--- src/rtl/seg_pkg.sv ---
// Shared types and constants for the multiplexed seven-segment scan controller.
package seg_pkg;

  typedef logic [6:0] seg_t;

  localparam seg_t SEG_OFF = 7'h7F;

  // Active-low g..a patterns for hex digits 0..F (lowercase b and d shapes).
  localparam seg_t HEX_SEG [16] = '{
    7'h40, 7'h79, 7'h24, 7'h30, 7'h19, 7'h12, 7'h02, 7'h78,
    7'h00, 7'h10, 7'h08, 7'h03, 7'h46, 7'h21, 7'h06, 7'h0E
  };

  typedef enum logic {
    ST_BLANK,
    ST_SHOW
  } scan_state_t;

endpackage

--- src/rtl/seg7_hex_decode.sv ---
// Combinational hex nibble to active-low seven-segment pattern.
module seg7_hex_decode
  import seg_pkg::*;
(
  input  logic [3:0] nibble,
  output seg_t       seg
);

  assign seg = HEX_SEG[nibble];

endmodule

--- src/rtl/seg_scan_ctrl.sv ---
// Time-multiplexed seven-segment driver with blanking slots, per-digit masking
// and a shadow register that only commits new values on frame boundaries.
module seg_scan_ctrl
  import seg_pkg::*;
#(
  parameter int NUM_DIGITS   = 4,
  parameter int REFRESH_DIV  = 50000,
  parameter int BLANK_CYCLES = 500
) (
  input  logic                    clk,
  input  logic                    rst,
  input  logic                    load_valid,
  input  logic [4*NUM_DIGITS-1:0] load_data,
  output logic                    load_ready,
  input  logic [NUM_DIGITS-1:0]   blank_mask,
  output logic [6:0]              seg,
  output logic [NUM_DIGITS-1:0]   an,
  output logic                    frame_tick
);

  localparam int CW = (REFRESH_DIV > 1) ? $clog2(REFRESH_DIV) : 1;
  localparam int IW = (NUM_DIGITS > 1) ? $clog2(NUM_DIGITS) : 1;

  localparam logic [CW-1:0] CNT_LAST  = CW'(REFRESH_DIV - 1);
  localparam logic [CW-1:0] CNT_SHOW  = CW'(BLANK_CYCLES - 1);
  localparam logic [IW-1:0] IDX_LAST  = IW'(NUM_DIGITS - 1);

  logic [CW-1:0]           cnt_reg;
  logic [IW-1:0]           idx_reg;
  scan_state_t             state_reg, state_next;
  logic [4*NUM_DIGITS-1:0] display_reg, shadow_reg;
  logic                    pending_reg;
  seg_t                    seg_reg, seg_next;
  logic [NUM_DIGITS-1:0]   an_reg, an_next;
  logic                    frame_tick_reg;

  logic                    cnt_wrap;
  logic                    frame_end;
  logic                    accept;
  logic [3:0]              nibbles [NUM_DIGITS];
  logic [NUM_DIGITS-1:0]   digit_an;
  seg_t                    dec_seg;

  assign cnt_wrap  = (cnt_reg == CNT_LAST);
  assign frame_end = cnt_wrap && (idx_reg == IDX_LAST);
  assign accept    = load_valid && !pending_reg;

  genvar gi;
  generate
    for (gi = 0; gi < NUM_DIGITS; gi++) begin : g_digit
      assign nibbles[gi]  = display_reg[4*gi +: 4];
      assign digit_an[gi] = (idx_reg != IW'(gi));
    end
  endgenerate

  seg7_hex_decode u_decode (
    .nibble (nibbles[idx_reg]),
    .seg    (dec_seg)
  );

  // Outputs are only recomputed when the scan state flips, so mask changes
  // land at the next SHOW entry rather than mid-slot.
  always_comb begin
    state_next = state_reg;
    seg_next   = seg_reg;
    an_next    = an_reg;
    case (state_reg)
      ST_BLANK: if (cnt_reg == CNT_SHOW) state_next = ST_SHOW;
      ST_SHOW:  if (cnt_wrap)            state_next = ST_BLANK;
      default:                           state_next = ST_BLANK;
    endcase
    if (state_next != state_reg) begin
      if (state_next == ST_SHOW && !blank_mask[idx_reg]) begin
        seg_next = dec_seg;
        an_next  = digit_an;
      end else begin
        seg_next = SEG_OFF;
        an_next  = '1;
      end
    end
  end

  always_ff @(posedge clk or posedge rst) begin
    if (rst) begin
      cnt_reg   <= '0;
      idx_reg   <= '0;
      state_reg <= ST_BLANK;
      seg_reg   <= SEG_OFF;
      an_reg    <= '1;
    end else begin
      state_reg <= state_next;
      seg_reg   <= seg_next;
      an_reg    <= an_next;
      if (cnt_wrap) begin
        cnt_reg <= '0;
        idx_reg <= (idx_reg == IDX_LAST) ? '0 : idx_reg + IW'(1);
      end else begin
        cnt_reg <= cnt_reg + CW'(1);
      end
    end
  end

  // A load accepted on the boundary edge itself only reaches the shadow,
  // so it waits a whole frame before being shown.
  always_ff @(posedge clk or posedge rst) begin
    if (rst) begin
      display_reg    <= '0;
      shadow_reg     <= '0;
      pending_reg    <= 1'b0;
      frame_tick_reg <= 1'b0;
    end else begin
      frame_tick_reg <= frame_end;
      if (frame_end && pending_reg) begin
        display_reg <= shadow_reg;
        pending_reg <= 1'b0;
      end
      if (accept) begin
        shadow_reg  <= load_data;
        pending_reg <= 1'b1;
      end
    end
  end

  assign load_ready = !pending_reg;
  assign seg        = seg_reg;
  assign an         = an_reg;
  assign frame_tick = frame_tick_reg;

endmodule

--- config.mk ---
export PLATFORM = asap7
export DESIGN_NAME = seg_scan_ctrl
export DESIGN_NICKNAME = d
export VERILOG_FILES = /design/src/rtl/seg_pkg.sv /design/src/rtl/seg7_hex_decode.sv /design/src/rtl/seg_scan_ctrl.sv
export SDC_FILE = /design/constraint.sdc
export NUM_CORES = 1
export LEC_CHECK = 0
export BUFFER_PORTS_ARGS = -buffer_cell BUFx2_ASAP7_75t_R
export CAP_MARGIN = 0
export CORE_UTILIZATION = 60
export CORNER = TC
export CTS_CLUSTER_DIAMETER = 10
export CTS_CLUSTER_SIZE = 25
export DETAILED_ROUTE_END_ITERATION = 10
export PLACE_DENSITY = 0.82
export SYNTH_ARGS = -nofsm -noshare
export SYNTH_HDL_FRONTEND = slang
export SYNTH_HIERARCHICAL = 1
export SYNTH_MINIMUM_KEEP_SIZE = 0
export SYNTH_SLANG_ARGS = --single-unit
--- constraint.sdc ---
# times in ps, capacitances in fF
create_clock -name clk -period 445 [get_ports clk]
set_clock_uncertainty 15 [all_clocks]
set_input_delay 66.75 -clock clk [delete_from_list [all_inputs] [get_ports clk]]
set_output_delay 66.75 -clock clk [all_outputs]
set_load 1 [all_outputs]
==> results of run 1 <==
[cells by family (layout without fill, tap and decap cells)]
| group | Yosys count | count (layout) | synth area share |
|---|---|---|---|
| flops | 64 | 64 | 0.487 |
| buf+inv | 62 | 118 | 0.0770 |
| simple gates | 103 | 103 | 0.199 |
| fa+ha+maj | 1 | 1 | 0.00264 |
| compound gates | 86 | 86 | 0.194 |
| xor+xnor | 12 | 12 | 0.0387 |
| other cells | 1 | 64 | 0.000879 |
[area by class of cell]
type / count / area, sq um
multi-input combinational: 202 / 21.6
clock buffer: 10 / 0.860
tie: 64 / 2.80
sequential: 64 / 24.3
clock inverter: 6 / 0.816
timing repair buffer: 58 / 4.33
tap: 66 / 1.92
inverter: 44 / 2.00
fill: 419 / 22.2
[power breakdown]
| part | switching, mW | internal [mW] | total [mW] | leakage (nW) |
|---|---|---|---|---|
| Combinational | 0.0125 | 0.0125 | 0.0250 | 33.3 |
| Clock | 0.0716 | 0.0380 | 0.110 | 1.68 |
| Sequential | 0.00375 | 0.124 | 0.128 | 10.8 |
[worst max-delay path, stage by stage, from the launching register on]
cell                     delay, ps
DFFASRHQNx1_ASAP7_75t_R        114
INVx1_ASAP7_75t_R               61
OAI21x1_ASAP7_75t_R             22
AO21x1_ASAP7_75t_R              51
INVx1_ASAP7_75t_R               26
AND2x2_ASAP7_75t_R              28
AO32x1_ASAP7_75t_R              30
AO21x2_ASAP7_75t_R              26
INVx1_ASAP7_75t_R                8
OA21x2_ASAP7_75t_R              22
AOI22x1_ASAP7_75t_R             11
[per-layer routing]
metal	wire, um	GRT usage
M2	303	0.203
M3	440	0.173
M4	89	0.0256
M5	17	0.0246
M6	0	0
M7	0	0
[synth_stat cells, types with 3 or more instances]
cell                     instances  area share
AND4x1_ASAP7_75t_R              20       0.041
XNOR2x2_ASAP7_75t_R              7       0.023
OR4x1_ASAP7_75t_R                4      0.0082
OR2x2_ASAP7_75t_R                9       0.016
OA211x2_ASAP7_75t_R              6       0.014
OA21x2_ASAP7_75t_R              25       0.051
OR5x1_ASAP7_75t_R                3      0.0070
AO21x1_ASAP7_75t_R              14       0.025
AND2x2_ASAP7_75t_R               6       0.011
AOI22x1_ASAP7_75t_R             11       0.032
BUFx6f_ASAP7_75t_R               3      0.0088
NOR3x1_ASAP7_75t_R               4       0.013
NOR2x1_ASAP7_75t_R               5      0.0088
DFFASRHQNx1_ASAP7_75t_R         64        0.49
XOR2x2_ASAP7_75t_R               5       0.016
AND3x1_ASAP7_75t_R              10       0.018
AOI21x1_ASAP7_75t_R             16       0.037
OAI21x1_ASAP7_75t_R              8       0.019
OR3x1_ASAP7_75t_R                8       0.014
BUFx2_ASAP7_75t_R               11       0.016
INVx1_ASAP7_75t_R               42       0.037
NAND2x1_ASAP7_75t_R             29       0.051
[worst paths after layout]
kind | startpoint | end | slack, ps | cells after the start
worst max-delay path | idx_reg[1] | seg[0] | 23 | 10
worst min-delay path | load_valid | pending_reg | 6 | 2
worst max register to register | idx_reg[1] | seg[0] | 23 | 10
worst min register to register | seg[1] | seg[1] | 40 | 1
max in group asynchronous | rst | display_reg[9] | 260 | 3
min in group asynchronous | rst | cnt_reg[1] | 36 | 2
[metrics by stage]
step           hold slack, ps  instances  area (sq um)
2_1_floorplan            39.8        392          52.5
3_3_place_gp             41.7        482          55.8
3_5_place_dp             42.3        482          55.8
4_1_cts                0.0481        505          58.0
5_1_grt                  1.71        514          58.6
6_report                 5.51        514          58.6
==> impl_summary.log, run 1 <==
[metrics] class of the tightest hold or removal check: in2reg
[metrics] proportion of synthesized flip-flops having asynchronous set or reset: 1.00
[metrics] power density normalized to cell area: 4470 mW/mm^2
[metrics] Leakage: 45.8 nW
[metrics] # Post-CTS Setup Buffers: 0
[metrics] TNS Setup: 0 ps
[metrics] routability congestion estimate: 0.571
[metrics] via count of the first global-routing pass: 3,053
[metrics] post-placement worst setup slack: 31.3 ps
[metrics] number of remaining DRC errors: 0
[metrics] number of detailed-routing iterations run before antenna repair: 3
[metrics] number of different library cells in the post-synthesis netlist: 38
[metrics] count of hold buffers inserted by post-cts repair: 7
[metrics] total number of nets in the final design: 466
[metrics] worst-skew pair later-pin latency: 66 ps
[metrics] Power Total: 0.262 mW
[metrics] Sinks on Clock Net: 64
[metrics] area of the die: 123 sq um
[metrics] Die Wd: 11.1 um
[metrics] post-synth design cell area: 49.8 sq um
[metrics] required time of the critical path: 487 ps
[metrics] startpoint kind of the worst setup timing path: register
[metrics] core area: 80.8 sq um
[metrics] setup repair after global routing missed its margin: false
[metrics] post-DP HPWL: 617 um
[metrics] effective utilization at floorplan: 0.616
[metrics] vias after detailed routing: 3,398
[metrics] shortest period the worst path allows: 422 ps
[metrics] Final Cycle Share: 0.949
[metrics] largest net degree at the start of global routing: 50
[metrics] initial drt markers: 137
[metrics] synthesis-to-finish area growth: 17.8%
[metrics] Via-to-Cell Ratio: 6.61
[metrics] WS Path Type: reg2reg
[metrics] CTS HTree Levels: 3
[metrics] number of buffers created by CTS: 9
[metrics] Max-cap violations: 0
[metrics] average footprint of a synthesized cell: 0.151 sq um
[metrics] Antenna Nets Post-Route: 0
[metrics] least setup slack across all paths after layout: 22.8 ps
[metrics] number of max-slew violations in the final report: 0
[metrics] total inserted antenna cells: 0
[metrics] total length of routed wires: 850 um
[metrics] post-detailed-route wirelength per cell: 1.65 um
[metrics] capturing element type of the critical path: register
[metrics] FMAX: 2370 MHz
[metrics] predominant post-synthesis flop cell: DFFASRHQNx1_ASAP7_75t_R
[metrics] standard-cell row count: 33
[metrics] clock slew at the register clock pins of the worst setup and hold paths: 37 ps
[metrics] worst voltage drop across the vdd grid: 1.58 mV
[metrics] post-synthesis instance total: 329
[metrics] Final Hold Violating Endpoints: 0
[metrics] critical path peak fanout: 15
[metrics] transition at the pin with the smallest max-transition slack: 228 ps
[metrics] first-pass GRT wire length: 1400 um
[metrics] number of warnings issued by yosys: 33
[metrics] register area share after synthesis: 0.487
[metrics] count of buffers inserted at the top-level ports: 35
[metrics] top library cells by usage in the layout, fill and taps aside: 64 x DFFASRHQNx1_ASAP7_75t_R, 64 x TIEHIx1_ASAP7_75t_R, 60 x BUFx2_ASAP7_75t_R, 41 x INVx1_ASAP7_75t_R, 29 x NAND2x1_ASAP7_75t_R
[metrics] layout cell share with drive strength beyond 1: 0.317
[metrics] utilization after layout: 0.725
[metrics] post-cts resize count: 0
[metrics] overall die height: 11.1 um
[metrics] Max-Slew Margin vs Limit: 0.287
[metrics] Congestion Overflow GR: 0
[metrics] critical path data arrival time: 464 ps
[metrics] maximum buffer depth of the clock tree: 2
[metrics] number of placed I/O pins: 36
[metrics] TritonCTS clock tree: built
[metrics] clock tree root driver cell: BUFx2_ASAP7_75t_R
[metrics] final setup fails: 0
[metrics] count of state elements after synthesis: 64
[metrics] status: completed
[metrics] combined global-route utilization of all metal layers: 0.0868
Power figures use the tool's default switching activity.
==> run 2: changes to the inputs <==
--- a/config.mk
+++ b/config.mk
@@ -6,15 +6,17 @@
 export NUM_CORES = 1
 export LEC_CHECK = 0
 export BUFFER_PORTS_ARGS = -buffer_cell BUFx2_ASAP7_75t_R
-export CAP_MARGIN = 0
+export CAP_MARGIN = 20
 export CORE_UTILIZATION = 60
 export CORNER = TC
 export CTS_CLUSTER_DIAMETER = 10
 export CTS_CLUSTER_SIZE = 25
 export DETAILED_ROUTE_END_ITERATION = 10
+export GPL_TIMING_DRIVEN = 0
 export PLACE_DENSITY = 0.82
 export SYNTH_ARGS = -nofsm -noshare
 export SYNTH_HDL_FRONTEND = slang
 export SYNTH_HIERARCHICAL = 1
 export SYNTH_MINIMUM_KEEP_SIZE = 0
 export SYNTH_SLANG_ARGS = --single-unit
+export TNS_END_PERCENT = 10
==> impl_summary.log, run 2 (same netlist as run 1, synthesis figures left out) <==
[metrics] Critical-path top delay cell: DFFASRHQNx1_ASAP7_75t_R (unchanged)
[metrics] Placed Instance Area: 57.6 sq um (was 55.8 sq um)
[metrics] least setup slack across all paths after layout: 24.8 ps (was 22.8 ps)
[metrics] Die Wd: 11.1 um (unchanged)
[metrics] critical path peak fanout: 10 (was 15)
[metrics] initial drt markers: 100 (was 137)
[metrics] post-DP HPWL: 654 um (was 617 um)
[metrics] synthesis-to-finish area growth: 19.2% (was 17.8%)
[metrics] total inserted antenna cells: 0 (unchanged)
[metrics] clock tree root driver cell: BUFx2_ASAP7_75t_R (unchanged)
[metrics] post-detailed-route wirelength per cell: 1.67 um (was 1.65 um)
[metrics] cell count of the worst hold path: 2 (unchanged)
[metrics] TritonCTS clock tree: built (unchanged)
[metrics] Antenna Nets Post-Route: 0 (unchanged)
[metrics] Max-Slew Margin vs Limit: 0.768 (was 0.287)
[metrics] Final Hold Violating Endpoints: 0 (unchanged)
[metrics] worst voltage drop across the vdd grid: 1.60 mV (was 1.58 mV)
[metrics] class of the tightest hold or removal check: in2reg (unchanged)
[metrics] Final Cycle Share: 0.944 (was 0.949)
[metrics] CTS HTree Levels: 3 (unchanged)
[metrics] Reg2Reg Setup Slack: 25 ps (was 23 ps)
[metrics] R2R Path Start: idx_reg[1] (unchanged)
[metrics] worst-skew pair later-pin latency: 62 ps (was 66 ps)
[metrics] number of remaining DRC errors: 0 (unchanged)
[metrics] area of the die: 123 sq um (unchanged)
[metrics] Via-to-Cell Ratio: 6.57 (was 6.61)
[metrics] Detail Route M3 WL: 432 um (was 440 um)
[metrics] worst hold slack across all endpoints: 7.27 ps (was 5.51 ps)
[metrics] Top cell by count, worst path: BUFx2_ASAP7_75t_R (was INVx1_ASAP7_75t_R)
[metrics] terminating pin of the worst hold path: shadow_reg[0] (was pending_reg)
[metrics] overall die height: 11.1 um (unchanged)
[metrics] r2r worst-path depth: 12 (was 10)
[metrics] standard-cell row count: 33 (unchanged)
[metrics] shortest period the worst path allows: 420 ps (was 422 ps)
[metrics] clock slew at the register clock pins of the worst setup and hold paths: 31 ps (was 37 ps)
[metrics] Critical Path, Cell by Cell: BUFx2 -> BUFx2 -> INVx2 -> OAI21x1 -> AO21x1 -> INVx4 -> AND2x4 -> AO32x1 -> AO21x2 -> INVx1 -> OA21x2 -> AOI22x1 (was INVx1 -> OAI21x1 -> AO21x1 -> INVx1 -> AND2x2 -> AO32x1 -> AO21x2 -> INVx1 -> OA21x2 -> AOI22x1)
[metrics] vias after detailed routing: 3,359 (was 3,398)
[metrics] effective utilization at floorplan: 0.616 (unchanged)
[metrics] routability congestion estimate: 0.538 (was 0.571)
[metrics] power density normalized to cell area: 4550 mW/mm^2 (was 4470 mW/mm^2)
[metrics] TNS Setup: 0 ps (unchanged)
[metrics] top library cells by usage in the layout, fill and taps aside: 64 x DFFASRHQNx1_ASAP7_75t_R, 64 x TIEHIx1_ASAP7_75t_R, 56 x BUFx2_ASAP7_75t_R, 40 x INVx1_ASAP7_75t_R, 29 x NAND2x1_ASAP7_75t_R (was 64 x DFFASRHQNx1_ASAP7_75t_R, 64 x TIEHIx1_ASAP7_75t_R, 60 x BUFx2_ASAP7_75t_R, 41 x INVx1_ASAP7_75t_R, 29 x NAND2x1_ASAP7_75t_R)
[metrics] Max-cap violations: 0 (unchanged)
[metrics] M4 routed WL: 90 um (was 89 um)
[metrics] first-pass GRT wire length: 1430 um (was 1400 um)
[metrics] total number of nets in the final design: 464 (was 466)
[metrics] setup repair after global routing missed its margin: false (unchanged)
[metrics] number of max-slew violations in the final report: 0 (unchanged)
[metrics] WS Path Type: reg2reg (unchanged)
[metrics] post-placement worst setup slack: 18.9 ps (was 31.3 ps)
[metrics] number of buffers created by CTS: 9 (unchanged)
[metrics] peak per-stage delay on the critical path: 74 ps (was 114 ps)
[metrics] status: completed (unchanged)
[metrics] largest net degree at the start of global routing: 31 (was 50)
[metrics] core area: 80.8 sq um (unchanged)
[metrics] number of detailed-routing iterations run before antenna repair: 4 (was 3)
[metrics] summed area of non-filler cells in the final layout: 59.3 sq um (was 58.6 sq um)
[metrics] startpoint of the most critical hold path: load_data[0] (was load_valid)
[metrics] combined global-route utilization of all metal layers: 0.0893 (was 0.0868)
[metrics] critical path data arrival time: 459 ps (was 464 ps)
[metrics] end of the worst register-to-register path: seg[0] (unchanged)
[metrics] startpoint kind of the worst setup timing path: register (unchanged)
[metrics] capturing element type of the critical path: register (unchanged)
[metrics] via count of the first global-routing pass: 3,204 (was 3,053)
[metrics] final setup fails: 0 (unchanged)
[metrics] Congestion Overflow GR: 0 (unchanged)
[metrics] count of buffers inserted at the top-level ports: 35 (unchanged)
[metrics] total length of routed wires: 852 um (was 850 um)
[metrics] required time of the critical path: 484 ps (was 487 ps)
[metrics] layout cell share with drive strength beyond 1: 0.315 (was 0.317)
[metrics] M2 Routed Length: 306 um (was 303 um)
[metrics] transition at the pin with the smallest max-transition slack: 74.2 ps (was 228 ps)
[metrics] maximum buffer depth of the clock tree: 2 (unchanged)
[metrics] Sinks on Clock Net: 64 (unchanged)
[metrics] Leakage: 49.2 nW (was 45.8 nW)
[metrics] FMAX: 2380 MHz (was 2370 MHz)
[metrics] number of placed I/O pins: 36 (unchanged)
## run 2: cell types whose count changed in the layout (fill, tap and decap cells not counted), moves of 2 or more
cell	previous run	this run
BUFx6f_ASAP7_75t_R	0	3
BUFx2_ASAP7_75t_R	60	56
INVx6_ASAP7_75t_R	2	0
BUFx8_ASAP7_75t_R	0	5
BUFx3_ASAP7_75t_R	7	2
BUFx12f_ASAP7_75t_R	0	2
## run 2: timing repair
item,in CTS,in global routing
setup buffers,0,0
endpoints found under the setup margin,0,2
endpoints found under the hold margin,2,0
gates resized for setup,0,1
hold buffers,1,0
## run 2: how the worst max path moves through the flow
stage                     from  endpoint  slack, ps  cells after the start
detailed placement  idx_reg[1]    seg[0]         19                     12
finish              idx_reg[1]    seg[0]         25                     12
global placement    idx_reg[1]    seg[0]         23                     12
floorplan           idx_reg[1]    seg[6]         48                     12
CTS                 idx_reg[1]    seg[0]         12                     12
global route        idx_reg[1]    seg[0]         11                     12
## run 2: critical path: cells and delay by family, from the launching register on
kind / cells / cell delay [ps]
and+or+nand+nor: 1 / 25
AOI/OAI and AO/OA: 6 / 156
buffers and inverters: 5 / 138
DFF: 1 / 74
## run 2: layer usage
layer	global-route usage	part of all wire
M5	0.0297	0.026
M6	0	0
M4	0.0273	0.11
M3	0.182	0.51
M7	0	0
M2	0.198	0.36
## run 2: per-stage QoR
stage | util | power, mW | std cells
6_report | 0.734 | 0.270 | 511
5_1_grt | 0.734 | 0.278 | 511
4_1_cts | 0.734 | 0.271 | 511
3_5_place_dp | 0.713 | 0.156 | 495
3_3_place_gp | 0.705 | 0.155 | 493
2_1_floorplan | - | 0.149 | 392
## run 2: area by class of cell
cell class / instances / area [sq um]
Sequential cell: 64 / 24.3
Multi-Input combinational cell: 202 / 21.6
Fill cell: 452 / 21.5
Timing Repair Buffer: 38 / 3.21
Tie cell: 64 / 2.80
Inverter: 44 / 2.01
Tap cell: 66 / 1.92
Buffer: 18 / 1.85
Clock buffer: 14 / 1.56
Clock inverter: 1 / 0.0875
## run 2: power by group
group / switching, mW / internal (mW) / leakage (nW)
clock: 0.0570 / 0.0604 / 1.98
sequential: 0.00410 / 0.124 / 10.8
combinational: 0.0123 / 0.0121 / 36.4
total: 0.0734 / 0.197 / 49.2
==> run 3: changes to the inputs <==
--- a/config.mk
+++ b/config.mk
@@ -7,13 +7,14 @@
 export LEC_CHECK = 0
 export BUFFER_PORTS_ARGS = -buffer_cell BUFx2_ASAP7_75t_R
 export CAP_MARGIN = 20
-export CORE_UTILIZATION = 60
+export CORE_UTILIZATION = 61
 export CORNER = TC
+export CTS_BUF_LIST = BUFx4_ASAP7_75t_R BUFx8_ASAP7_75t_R
 export CTS_CLUSTER_DIAMETER = 10
 export CTS_CLUSTER_SIZE = 25
 export DETAILED_ROUTE_END_ITERATION = 10
 export GPL_TIMING_DRIVEN = 0
-export PLACE_DENSITY = 0.82
+export PLACE_DENSITY = 0.83
 export SYNTH_ARGS = -nofsm -noshare
 export SYNTH_HDL_FRONTEND = slang
 export SYNTH_HIERARCHICAL = 1
==> impl_summary.log, run 3 (same netlist as run 1, synthesis figures left out) <==
[metrics] largest net degree at the start of global routing: 34 (was 31)
[metrics] vias after detailed routing: 3,415 (was 3,359)
[metrics] Final Hold Violating Endpoints: 0 (unchanged)
[metrics] Switching Share: 0.277 (was 0.272)
[metrics] end of the worst register-to-register path: seg[0] (unchanged)
[metrics] status: completed (unchanged)
[metrics] Reg2Reg Setup Slack: 17 ps (was 25 ps)
[metrics] Leakage: 49.0 nW (was 49.2 nW)
[metrics] routability congestion estimate: 0.544 (was 0.538)
[metrics] total number of nets in the final design: 463 (was 464)
[metrics] r2r worst-path depth: 12 (unchanged)
[metrics] capturing element type of the critical path: register (unchanged)
[metrics] shortest period the worst path allows: 428 ps (was 420 ps)
[metrics] top library cells by usage in the layout, fill and taps aside: 64 x DFFASRHQNx1_ASAP7_75t_R, 64 x TIEHIx1_ASAP7_75t_R, 46 x BUFx2_ASAP7_75t_R, 41 x INVx1_ASAP7_75t_R, 29 x NAND2x1_ASAP7_75t_R (was 64 x DFFASRHQNx1_ASAP7_75t_R, 64 x TIEHIx1_ASAP7_75t_R, 56 x BUFx2_ASAP7_75t_R, 40 x INVx1_ASAP7_75t_R, 29 x NAND2x1_ASAP7_75t_R)
[metrics] class of the tightest hold or removal check: in2async (was in2reg)
[metrics] startpoint kind of the worst setup timing path: register (unchanged)
[metrics] maximum buffer depth of the clock tree: 2 (unchanged)
[metrics] standard-cell row count: 33 (unchanged)
[metrics] initial drt markers: 85 (was 100)
[metrics] area of the die: 122 sq um (was 123 sq um)
[metrics] number of placed I/O pins: 36 (unchanged)
[metrics] post-DP HPWL: 643 um (was 654 um)
[metrics] filler instances: 416 (was 452)
[metrics] Max-cap violations: 0 (unchanged)
[metrics] Max-Slew Margin vs Limit: 0.747 (was 0.768)
[metrics] TritonCTS clock tree: built (unchanged)
[metrics] total length of routed wires: 841 um (was 852 um)
[metrics] total inserted antenna cells: 0 (unchanged)
[metrics] TNS Setup: 0 ps (unchanged)
[metrics] Via-to-Cell Ratio: 6.70 (was 6.57)
[metrics] number of remaining DRC errors: 0 (unchanged)
[metrics] clock slew at the register clock pins of the worst setup and hold paths: 21 ps (was 31 ps)
[metrics] portion of total power attributed to the clock network: 0.429 (was 0.435)
[metrics] M2 Routed Length: 298 um (was 306 um)
[metrics] synthesis-to-finish area growth: 18.9% (was 19.2%)
[metrics] worst-skew pair later-pin latency: 62 ps (about the same)
[metrics] power density normalized to cell area: 4540 mW/mm^2 (was 4550 mW/mm^2)
[metrics] # Post-CTS Setup Buffers: 0 (unchanged)
[metrics] count of hold buffers inserted by post-cts repair: 0 (was 1)
[metrics] Final Cycle Share: 0.961 (was 0.944)
[metrics] least setup slack across all paths after layout: 17.3 ps (was 24.8 ps)
[metrics] Combinational Power Share: 0.091 (was 0.090)
[metrics] transition at the pin with the smallest max-transition slack: 81.0 ps (was 74.2 ps)
[metrics] number of detailed-routing iterations run before antenna repair: 4 (unchanged)
[metrics] M4 routed WL: 104 um (was 90 um)
[metrics] number of buffers created by CTS: 9 (unchanged)
[metrics] switching pwr: 0.0742 mW (was 0.0734 mW)
[metrics] setup repair after global routing missed its margin: false (unchanged)
[metrics] overall die height: 11.0 um (was 11.1 um)
[metrics] Sinks on Clock Net: 64 (unchanged)
[metrics] layout cell share with drive strength beyond 1: 0.311 (was 0.315)
[metrics] final setup fails: 0 (unchanged)
[metrics] post-placement worst setup slack: 21.1 ps (was 18.9 ps)
[metrics] critical path data arrival time: 469 ps (was 459 ps)
[metrics] core area: 79.9 sq um (was 80.8 sq um)
[metrics] effective utilization at floorplan: 0.623 (was 0.616)
[metrics] critical path peak fanout: 10 (unchanged)
[metrics] Detail Route M3 WL: 416 um (was 432 um)
[metrics] sequential fraction of design power: 0.480 (was 0.475)
[metrics] required time of the critical path: 486 ps (was 484 ps)
[metrics] design internal power: 0.194 mW (was 0.197 mW)
[metrics] WS Path Type: reg2reg (unchanged)
[metrics] Congestion Overflow GR: 0 (unchanged)
[metrics] post-detailed-route wirelength per cell: 1.65 um (was 1.67 um)
[metrics] first-pass GRT wire length: 1410 um (was 1430 um)
[metrics] post-cts resize count: 0 (unchanged)
[metrics] clock tree root driver cell: BUFx4_ASAP7_75t_R (was BUFx2_ASAP7_75t_R)
[metrics] CTS HTree Levels: 3 (unchanged)
[metrics] via count of the first global-routing pass: 3,042 (was 3,204)
[metrics] Die Wd: 11.0 um (was 11.1 um)
[metrics] Antenna Nets Post-Route: 0 (unchanged)
[metrics] R2R Path Start: idx_reg[1] (unchanged)
[metrics] FMAX: 2340 MHz (was 2380 MHz)
[metrics] worst voltage drop across the vdd grid: 1.68 mV (was 1.60 mV)
[metrics] combined global-route utilization of all metal layers: 0.0877 (was 0.0893)
[metrics] number of max-slew violations in the final report: 0 (unchanged)
[metrics] count of buffers inserted at the top-level ports: 35 (unchanged)
==> run 3: cell count changes in the layout (fill, tap and decap cells not counted), sizes merged <==
| cell | before | now |
|---|---|---|
| BUF | 70 | 67 |
| INV | 45 | 47 |
==> run 3: how the worst max path moves through the flow <==
stage / startpoint / endpoint / slack, ps / depth (start not counted)
2_1_floorplan: idx_reg[1] / seg[6] / 48 / 12
3_3_place_gp: idx_reg[1] / seg[6] / 24 / 12
3_5_place_dp: idx_reg[1] / seg[6] / 21 / 12
4_1_cts: idx_reg[1] / seg[0] / 20 / 12
5_1_grt: idx_reg[1] / seg[0] / 3 / 12
6_report: idx_reg[1] / seg[0] / 17 / 12
==> run 3: metal layers <==
layer | up-vias | GRT usage | share of wire
M7 | - | 0 | 0
M6 | 0 | 0 | 0
M5 | 0 | 0.0222 | 0.025
M4 | 25 | 0.0283 | 0.12
M3 | 256 | 0.173 | 0.49
M2 | 1848 | 0.207 | 0.35
M1 | 1286 | - | -
==> run 3: stage by stage <==
step | area [sq um] | total power, mW | hold slack, ps | std cells | utilization
floorplan | 52.5 | 0.149 | 39.8 | 392 | -
global placement | 57.0 | 0.155 | 41.4 | 493 | 0.714
detailed placement | 57.6 | 0.156 | 41.9 | 495 | 0.721
CTS | 59.2 | 0.270 | 3.37 | 510 | 0.741
global route | 59.2 | 0.277 | 3.48 | 510 | 0.741
finish | 59.2 | 0.268 | 3.98 | 510 | 0.741
==> run 3: layout make-up <==
cell class / count / area (sq um) / share of cell area
multi-input cells: 202 / 21.6 / 0.366
tie cells: 64 / 2.80 / 0.0473
repair buffers: 37 / 3.13 / 0.0530
inverters: 44 / 2.00 / 0.0338
well taps: 66 / 1.92 / 0.0325
clock inverters: 3 / 0.204 / 0.00345
clock buffers: 12 / 1.37 / 0.0232
plain buffers: 18 / 1.85 / 0.0313
flip-flops and latches: 64 / 24.3 / 0.410
==> run 3: critical path, cell delays in order (launching register included) <==
cell                     delay [ps]
DFFASRHQNx1_ASAP7_75t_R          71
BUFx2_ASAP7_75t_R                43
BUFx2_ASAP7_75t_R                39
INVx1_ASAP7_75t_R                38
OAI21x1_ASAP7_75t_R              22
AO21x1_ASAP7_75t_R               49
INVx4_ASAP7_75t_R                19
AND2x4_ASAP7_75t_R               26
AO32x1_ASAP7_75t_R               31
AO21x2_ASAP7_75t_R               25
INVx1_ASAP7_75t_R                 8
OA21x2_ASAP7_75t_R               22
AOI22x1_ASAP7_75t_R              11
==> run 3: power by group through the flow <==
stage	clock, mW	sequential, mW	combinational (mW)
2_1_floorplan	0	0.132	0.0176
3_3_place_gp	0	0.133	0.0220
3_5_place_dp	0	0.132	0.0241
4_1_cts	0.117	0.129	0.0242
5_1_grt	0.122	0.129	0.0259
6_report	0.115	0.129	0.0243
